## src/rtl/seq_mult_42x17_pkg.sv

```systemverilog
`default_nettype none
// ============================================================================
//  Module      : seq_mult_42x17_pkg
//  Description : Shared widths and FSM encoding for the 42x17 sequential
//                shift-and-add multiplier.
//  Revision    : 1.0 - initial release
// ============================================================================
package seq_mult_42x17_pkg;

   localparam int MCAND_W  = 42;
   localparam int MPLIER_W = 17;
   localparam int PROD_W   = MCAND_W + MPLIER_W;
   // Iteration counter must hold MPLIER_W-1 = 16
   localparam int CNT_W    = 5;

   typedef enum logic [1:0] {
      IDLE = 2'b00,
      RUN  = 2'b01,
      DONE = 2'b10
   } state_t;

endpackage
`default_nettype wire

```

## src/rtl/seq_mult_step.sv

```systemverilog
`default_nettype none
// ============================================================================
//  Module      : seq_mult_step
//  Description : One radix-2 shift-and-add iteration. Conditionally adds the
//                multiplicand into the upper accumulator half (carry kept) and
//                shifts the whole accumulator right by one bit.
//  Revision    : 1.0 - initial release
// ============================================================================
module seq_mult_step #(
   parameter int MCAND_W  = seq_mult_42x17_pkg::MCAND_W,
   parameter int MPLIER_W = seq_mult_42x17_pkg::MPLIER_W
) (
   input  logic [MCAND_W+MPLIER_W-1:0] i_acc,
   input  logic [MCAND_W-1:0]          i_mcand,
   output logic [MCAND_W+MPLIER_W-1:0] o_acc_next
);

   localparam int PROD_W = MCAND_W + MPLIER_W;

   logic [MCAND_W-1:0] w_addend;
   logic [MCAND_W:0]   w_sum;

   // Add when the current multiplier LSB is set; the 43rd bit catches the carry
   // and is shifted into the top of the accumulator so it is never lost.
   always_comb begin
      w_addend   = i_acc[0] ? i_mcand : '0;
      w_sum      = {1'b0, i_acc[PROD_W-1:MPLIER_W]} + {1'b0, w_addend};
      o_acc_next = {w_sum, i_acc[MPLIER_W-1:1]};
   end

endmodule
`default_nettype wire

```

## src/rtl/seq_mult_42x17.sv

```systemverilog
`default_nettype none
// ============================================================================
//  Module      : seq_mult_42x17
//  Description : Sequential unsigned multiplier, 42-bit x 17-bit -> 59-bit,
//                one multiplier bit per clock, valid/ready on both sides.
//                Drives the A operand of the downstream accumulate adder.
//  Revision    : 1.0 - initial release
// ============================================================================
module seq_mult_42x17 #(
   parameter int MCAND_W  = seq_mult_42x17_pkg::MCAND_W,
   parameter int MPLIER_W = seq_mult_42x17_pkg::MPLIER_W
) (
   input  logic                         clk,
   input  logic                         rst_n,
   input  logic                         in_valid,
   output logic                         in_ready,
   input  logic [MCAND_W-1:0]           mcand,
   input  logic [MPLIER_W-1:0]          mplier,
   output logic                         out_valid,
   input  logic                         out_ready,
   output logic [MCAND_W+MPLIER_W-1:0]  product,
   output logic                         busy
);

   import seq_mult_42x17_pkg::*;

   // Derived from the operand widths; intentionally not a parameter
   localparam int PROD_W = MCAND_W + MPLIER_W;

   state_t              r_state;
   state_t              w_state_next;
   logic [PROD_W-1:0]   r_acc;
   logic [MCAND_W-1:0]  r_mcand;
   logic [CNT_W-1:0]    r_cnt;
   logic [PROD_W-1:0]   w_acc_step;
   logic                w_accept;
   logic                w_last;

   assign w_accept = in_valid && (r_state == IDLE);
   assign w_last   = (r_cnt == CNT_W'(MPLIER_W - 1));

   seq_mult_step #(
      .MCAND_W  (MCAND_W),
      .MPLIER_W (MPLIER_W)
   ) u_step (
      .i_acc      (r_acc),
      .i_mcand    (r_mcand),
      .o_acc_next (w_acc_step)
   );

   // State register; reset aborts any computation in flight
   always_ff @(posedge clk or negedge rst_n) begin
      if (!rst_n) begin
         r_state <= IDLE;
      end else begin
         r_state <= w_state_next;
      end
   end

   // Next-state decode: accept in IDLE, 17 iterations in RUN, hold in DONE
   always_comb begin
      w_state_next = r_state;
      case (r_state)
         IDLE:    if (in_valid)  w_state_next = RUN;
         RUN:     if (w_last)    w_state_next = DONE;
         DONE:    if (out_ready) w_state_next = IDLE;
         default: w_state_next = IDLE;
      endcase
   end

   // Operand latch, accumulator iteration and iteration counter
   always_ff @(posedge clk or negedge rst_n) begin
      if (!rst_n) begin
         r_acc   <= '0;
         r_mcand <= '0;
         r_cnt   <= '0;
      end else begin
         case (r_state)
            IDLE: begin
               if (w_accept) begin
                  r_mcand <= mcand;
                  r_acc   <= {{MCAND_W{1'b0}}, mplier};
                  r_cnt   <= '0;
               end
            end
            RUN: begin
               r_acc <= w_acc_step;
               r_cnt <= r_cnt + CNT_W'(1);
            end
            default: begin
               r_acc <= r_acc;
            end
         endcase
      end
   end

   // Handshake outputs come from the state register only; the product is
   // gated so partial sums never appear outside DONE.
   always_comb begin
      in_ready  = (r_state == IDLE);
      out_valid = (r_state == DONE);
      busy      = (r_state == RUN) || (r_state == DONE);
      product   = (r_state == DONE) ? r_acc : '0;
   end

endmodule
`default_nettype wire

```

## config.mk

```make
export PLATFORM = asap7
export DESIGN_NAME = seq_mult_42x17
export DESIGN_NICKNAME = d
export VERILOG_FILES = /design/src/rtl/seq_mult_42x17_pkg.sv /design/src/rtl/seq_mult_step.sv /design/src/rtl/seq_mult_42x17.sv
export SDC_FILE = /design/constraint.sdc
export NUM_CORES = 1
export LEC_CHECK = 0
export BUFFER_PORTS_ARGS = -buffer_cell BUFx3_ASAP7_75t_R
export CAP_MARGIN = 20
export CORE_UTILIZATION = 45
export CORNER = TC
export DETAILED_ROUTE_END_ITERATION = 10
export PLACE_DENSITY = 0.66
export SYNTH_ARGS = -nofsm -noshare
export SYNTH_HDL_FRONTEND = slang
export SYNTH_SLANG_ARGS = --single-unit
export TNS_END_PERCENT = 30
```

## constraint.sdc

```tcl
# times in ps, capacitances in fF
create_clock -name clk -period 1657 [get_ports clk]
set_clock_uncertainty 20 [all_clocks]
set_input_delay 165.7 -clock clk [delete_from_list [all_inputs] [get_ports clk]]
set_output_delay 165.7 -clock clk [all_outputs]
set_load 2 [all_outputs]
```

==> results.sh, run 1 <==
export IMPL_post_route_period_util=0.333
export IMPL_layout_common_cells="134 x BUFx3, 115 x NOR2x1, 108 x DFFASRHQNx1, 108 x TIEHIx1, 81 x XNOR2x2"
export IMPL_initial_utilization=0.460
export IMPL_peakVddDrop_mv=1.17
export IMPL_placed_area_um2=156
export IMPL_maxCapViolations=0
export IMPL_status="finished, final reports clean"
export IMPL_arrival_ps=367
export IMPL_post_place_ws_ps=1057
export IMPL_rsz0062_at_grt="no"
export IMPL_cts_sinks=108
export IMPL_wl_m4_um=320
export IMPL_wl_um=3300
export IMPL_slowest_delay_ps=67
export IMPL_drt_pass1_iterations=4
export IMPL_clockBufferDepth=2
export IMPL_yosysSeqAreaShare=0.285
export IMPL_p_leak_uw=0.119
export IMPL_ios=125
export IMPL_final_common_cell="BUFx3"
export IMPL_synth_async_reset_ratio=1.00
export IMPL_power_uw=725
export IMPL_dp_hpwl_um=2350
export IMPL_fmax_mhz=1810
export IMPL_cts_tree="done"
export IMPL_hold_class="register to register"
export IMPL_highest_layer="M5"
export IMPL_cp_top_family="buffers and inverters"
export IMPL_setup_ws_ps=1104
export IMPL_path_buf_inv=4
export IMPL_synthesis_area_um2=144
export IMPL_required_ps=1471
export IMPL_num_rows=65
export IMPL_crit_path_max_fanout=32
export IMPL_crit_type="register to primary output"
export IMPL_clock_root_buffer="BUFx4"
export IMPL_htree_levels=3
export IMPL_max_slew_margin_rel=0.302
export IMPL_synthesis_instances=1102
export IMPL_crit_chain="INVx1 -> BUFx3 -> NAND2x1 -> BUFx3 -> NOR2x1 -> BUFx3"
export IMPL_viasPerCell=8.00
export IMPL_drt_iter0_drc=285
export IMPL_endpoint_kind="primary output"
export IMPL_grt_overflow=0
export IMPL_io_buffers=124
export IMPL_dr_total_vias=11100
export IMPL_post_cts_setup_buffers=0
export IMPL_cts_buffers=9
export IMPL_drive_above_1_share=0.370
export IMPL_drc=0
export IMPL_cp_common_cell="BUFx3"
export IMPL_yosysWarnings=1
export IMPL_syn_area_per_cell_um2=0.131
export IMPL_worstSkewPairLatency_ps=75
export IMPL_ys_flop_type="DFFASRHQNx1"
export IMPL_setup_viol=0
export IMPL_design_area_um2=159
export IMPL_antenna_cells=0
export IMPL_area_growth_pct=10.2
export IMPL_grtUsageTotal=0.102
export IMPL_hold_worst_slack_ps=41.1
export IMPL_dr_wl_m3_um=1610
export IMPL_grt_pass1_vias=9799
export IMPL_post_drt_wl_per_cell_um=2.39
export IMPL_finalHoldViolCount=0
export IMPL_wl_m2_um=1300
export IMPL_start_kind="register"
export IMPL_antenna_left=0
export IMPL_grt_max_degree=131
export IMPL_die_w_um=19.9
export IMPL_die_height_um=19.9
export IMPL_die_area_um2=395
export IMPL_crit_slowest_cell="BUFx3"
export IMPL_finalMaxSlewViolations=0
export IMPL_tightest_slew_ps=224
export IMPL_core_area_um2=313
export IMPL_hold_buffers=0
export IMPL_synth_cell_types=45
export IMPL_cts_resized=0
export IMPL_gp_congestion=0.592
export IMPL_grt_pass1_wl_um=5140
export IMPL_min_period_ps=553
export IMPL_powerDensity_nw_per_um2=4570
export IMPL_nets=1313
export IMPL_clk_pin_slew_ps=38
export IMPL_ys_seq_elements=108
export IMPL_tns_ps=0
## stage by stage
stage,instances,utilization
after floorplan,1209,-
after global placement,1367,0.497
after detailed placement,1367,0.497
after CTS,1383,0.506
after global routing,1384,0.507
final,1384,0.507
## cells by family after synthesis
| family | Yosys count | synth area share |
|---|---|---|
| other | 1 | 0.000304 |
| and+or+nand+nor | 397 | 0.253 |
| xor gates and xnor gates | 92 | 0.103 |
| adders and majority gates | 27 | 0.0251 |
| buffers and inverters | 174 | 0.0809 |
| DFF | 108 | 0.285 |
| AOI/OAI and AO/OA | 303 | 0.253 |
## Yosys cell counts, types with 5 or more instances
cell	number	area (um2)
XOR2x2	5	0.802
AO31x2	5	1.17
MAJx2	26	3.41
OR4x1	27	2.76
AND3x1	45	3.94
OR5x1	22	2.57
AND2x2	19	1.66
AO21x1	75	6.56
AO33x2	10	1.46
OA31x2	5	1.09
AO221x1	7	1.02
OA22x2	11	1.60
INVx1	66	2.89
XNOR2x2	81	13.0
OAI21x1	15	1.75
NAND2x1	36	3.15
DFFASRHQNx1	108	40.9
AOI21x1	40	4.67
OR3x1	51	4.46
OA21x2	42	4.29
NOR2x1	115	10.1
AO32x1	32	3.73
OR2x2	67	5.86
OA221x2	6	1.40
BUFx2	88	6.42
XNOR2x1	6	1.05
OA211x2	28	3.27
BUFx3	11	0.962
AND4x1	8	0.816
OAI22x1	13	1.90
## flip-flops by register name, summed over array words and instances, names as in the netlist
name and count:
r_cnt 5, r_acc 59, r_mcand 42, r_state 2
## area by class of cell
type	count	area, um2
Tie cell	108	4.72
Sequential cell	108	40.9
Multi-Input combinational cell	819	91.3
Fill cell	1693	154
Clock buffer	11	1.20
Tap cell	130	3.79
Clock inverter	5	1.43
Timing Repair Buffer	136	12.3
Inverter	67	2.95
## power breakdown
part | internal (uW) | total, uW | switching, uW
combinational | 249 | 460 | 210
sequential | 134 | 219 | 85.2
clock | 15.4 | 45.9 | 30.5
total | 399 | 725 | 326
## per-layer routing
metal,track usage,up-vias
M1,-,4078
M2,0.248,6233
M3,0.203,682
M4,0.0276,82
M5,0.0166,0
M6,0,0
M7,0,-
## path summary, 6_finish.rpt
kind	startpoint	to	slack (ps)	depth (start not counted)
min reg2reg	r_acc[1]$_DFFE_PN0P_	r_acc[1]$_DFFE_PN0P_	41	1
min in group asynchronous	rst_n	r_acc[26]$_DFFE_PN0P_	83	1
max reg2reg	r_acc[0]$_DFFE_PN0P_	r_acc[54]$_DFFE_PN0P_	1106	13
max	r_state[1]$_DFFE_PN0P_	product[48]	1104	6
min	r_acc[1]$_DFFE_PN0P_	r_acc[1]$_DFFE_PN0P_	41	1
max in group asynchronous	rst_n	r_mcand[33]$_DFFE_PN0P_	1376	2
No activity file was read; power rests on OpenSTA's default activity.
==> run 2, diff against run 1 <==
Settings changed: ABC_AREA from default to 1, PLACE_DENSITY 0.66 to 0.68.
Clock period 1657 ps to 500 ps, I/O delays scaled along.
==> results.sh, run 2 <==
export IMPL_gp_congestion=0.612
export IMPL_cts_sinks=108
export IMPL_powerDensity_nw_per_um2=11500
export IMPL_grtUsageTotal=0.101
export IMPL_start_kind="register"
export IMPL_post_route_period_util=0.919
export IMPL_grt_overflow=0
export IMPL_synthesis_area_um2=138
export IMPL_drt_iter0_drc=227
export IMPL_post_place_ws_ps=69.8
export IMPL_setup_ws_ps=40.6
export IMPL_die_height_um=19.5
export IMPL_crit_slowest_cell="DFFASRHQNx1"
export IMPL_max_slew_margin_rel=0.404
export IMPL_ys_seq_elements=108
export IMPL_io_buffers=124
export IMPL_layout_common_cells="160 x INVx1, 138 x NOR2x1, 133 x BUFx3"
export IMPL_cts_buffers=9
export IMPL_hold_buffers=105
export IMPL_antenna_left=0
export IMPL_reg_top3="r_acc: 59 flops, r_mcand: 42 flops, r_cnt: 5 flops"
export IMPL_finalMaxSlewViolations=0
export IMPL_ios=125
export IMPL_p_leak_uw=0.127
export IMPL_yosysWarnings=1
export IMPL_top_register="r_acc"
export IMPL_synthesis_instances=1142
export IMPL_status="finished, final reports clean"
export IMPL_path_buf_inv=2
export IMPL_grt_pass1_vias=10200
export IMPL_min_period_ps=459
export IMPL_nets=1523
export IMPL_wl_m2_um=1240
export IMPL_wl_um=3110
export IMPL_fmax_mhz=2180
export IMPL_synth_most_common_cell="INVx1"
export IMPL_cp_top_family="flip-flops"
export IMPL_internal_power_uw=934
export IMPL_power_switching_uw=948
export IMPL_peakVddDrop_mv=5.11
export IMPL_synth_cell_types=34
export IMPL_post_drt_wl_per_cell_um=1.95
export IMPL_synth_async_reset_ratio=1.00
export IMPL_power_frac_seq=0.268
export IMPL_p_clk_frac=0.082
export IMPL_rsz0062_at_grt="no"
export IMPL_placed_area_um2=154
export IMPL_hold_class="input port to asynchronous set/reset pin"
export IMPL_cts_tree="done"
export IMPL_crit_chain="NOR2x1 -> BUFx6f -> OR2x2 -> BUFx3"
export IMPL_clock_root_buffer="BUFx4"
export IMPL_setup_viol=0
export IMPL_required_ps=430
export IMPL_drt_pass1_iterations=4
export IMPL_cts_resized=0
export IMPL_die_area_um2=380
export IMPL_worstSkewPairLatency_ps=72
export IMPL_syn_area_per_cell_um2=0.121
export IMPL_largest_register_ffs=59
export IMPL_drive_above_1_share=0.284
export IMPL_num_rows=64
export IMPL_crit_path_max_fanout=63
export IMPL_htree_levels=3
export IMPL_clockBufferDepth=2
export IMPL_dp_hpwl_um=2360
export IMPL_dr_wl_m3_um=1550
export IMPL_tns_ps=0
export IMPL_grt_max_degree=64
export IMPL_synth_top_area_share=0.297
export IMPL_final_common_cell="INVx1"
export IMPL_tightest_slew_ps=191
export IMPL_maxCapViolations=0
export IMPL_slowest_delay_ps=126
export IMPL_arrival_ps=389
export IMPL_design_area_um2=164
export IMPL_swShare=0.504
export IMPL_yosysTopAreaCell="DFFASRHQNx1"
export IMPL_core_area_um2=301
export IMPL_crit_type="register to primary output"
export IMPL_drc=0
export IMPL_die_w_um=19.5
export IMPL_ys_flop_type="DFFASRHQNx1"
export IMPL_antenna_cells=0
export IMPL_synth_common_cells="161 x INVx1, 138 x NOR2x1, 132 x NAND2x1, 132 x OAI21x1, 108 x DFFASRHQNx1"
export IMPL_clk_pin_slew_ps=31
export IMPL_yosys_top_cells_area="DFFASRHQNx1 30%, OAI21x1 11%, NOR2x1 8.8%, NAND2x1 8.4%, AOI21x1 6.7%"
export IMPL_yosysSeqAreaShare=0.297
export IMPL_wl_m4_um=208
export IMPL_post_cts_setup_buffers=0
export IMPL_pwr_share_comb=0.650
export IMPL_dr_total_vias=10800
export IMPL_fillers=1738
export IMPL_viasPerCell=6.78
export IMPL_endpoint_kind="primary output"
export IMPL_finalHoldViolCount=0
export IMPL_area_growth_pct=19.1
export IMPL_initial_utilization=0.457
export IMPL_grt_pass1_wl_um=5030
==> run 2: changes by cell type after synthesis, sizes merged, moves of 33 or more <==
cell,previous run,this run
XNOR2,87,2
NAND2,36,152
AOI21,40,79
BUF,107,47
OR2,67,3
NOR2,115,148
OA21,42,9
INV,67,166
OAI21,15,132
XOR2,5,38
==> run 2: through the flow <==
stage / std cells / power [uW] / util / hold slack [ps]
global route: 1592 / 1960 / 0.544 / 0.189
global placement: 1468 / 1710 / 0.512 / 36.4
detailed placement: 1468 / 1720 / 0.512 / 38.9
finish: 1592 / 1880 / 0.544 / 2.52
floorplan: 1249 / 1570 / - / 8.84
CTS: 1589 / 1880 / 0.544 / 1.33
==> run 2: layout make-up <==
class                      count  area, um2  area share
inverter                     166       7.36      0.0449
tie                          108       4.72      0.0288
multi-input combinational    820       85.1       0.519
clock inverter                 3      0.306     0.00187
sequential                   108       40.9       0.250
tap                          128       3.73      0.0228
timing repair buffer         246       20.2       0.123
clock buffer                  13       1.60     0.00978
==> run 2: per-layer routing <==
metal	share of wire	vias up	GRT usage
M1	-	4234	-
M3	0.50	486	0.205
M5	0.036	0	0.0311
M4	0.067	94	0.0185
M2	0.40	5985	0.240
M7	0	-	0
M6	0	0	0
==> run 2: worst min-delay path: stages <==
cell	delay, ps
BUFx2	13
BUFx2	16
BUFx3	47
==> run 2: final timing paths <==
check	startpoint	to	slack [ps]	cells past startpoint
hold / removal	rst_n	r_acc[26]$_DFFE_PN0P_	3	3
hold reg to reg	r_acc[17]$_DFFE_PN0P_	r_acc[17]$_DFFE_PN0P_	37	1
min in group clk	mcand[0]	r_mcand[0]$_DFFE_PN0P_	6	4
max in group asynchronous	rst_n	r_acc[47]$_DFFE_PN0P_	349	4
setup reg to reg	r_acc[0]$_DFFE_PN0P_	r_acc[48]$_DFFE_PN0P_	61	12
setup / recovery	r_state[0]$_DFFE_PN0P_	busy	41	4
==> run 2: cells by family after synthesis <==
kind of cell,synth area share
AND/OR/NAND/NOR,0.296
AO/OA/AOI/OAI,0.273
buffers and inverters,0.0846
flip-flops,0.297
XOR/XNOR,0.0467
adder cells (fa/ha/maj),0.00148
other,0.000318
==> run 2: power by group through the flow <==
stage	clock network [uW]	registers [uW]	logic [uW]
finish	154	503	1220
global route	164	512	1280
CTS	157	504	1220
detailed placement	0	510	1210
global placement	0	510	1200
floorplan	0	490	1080
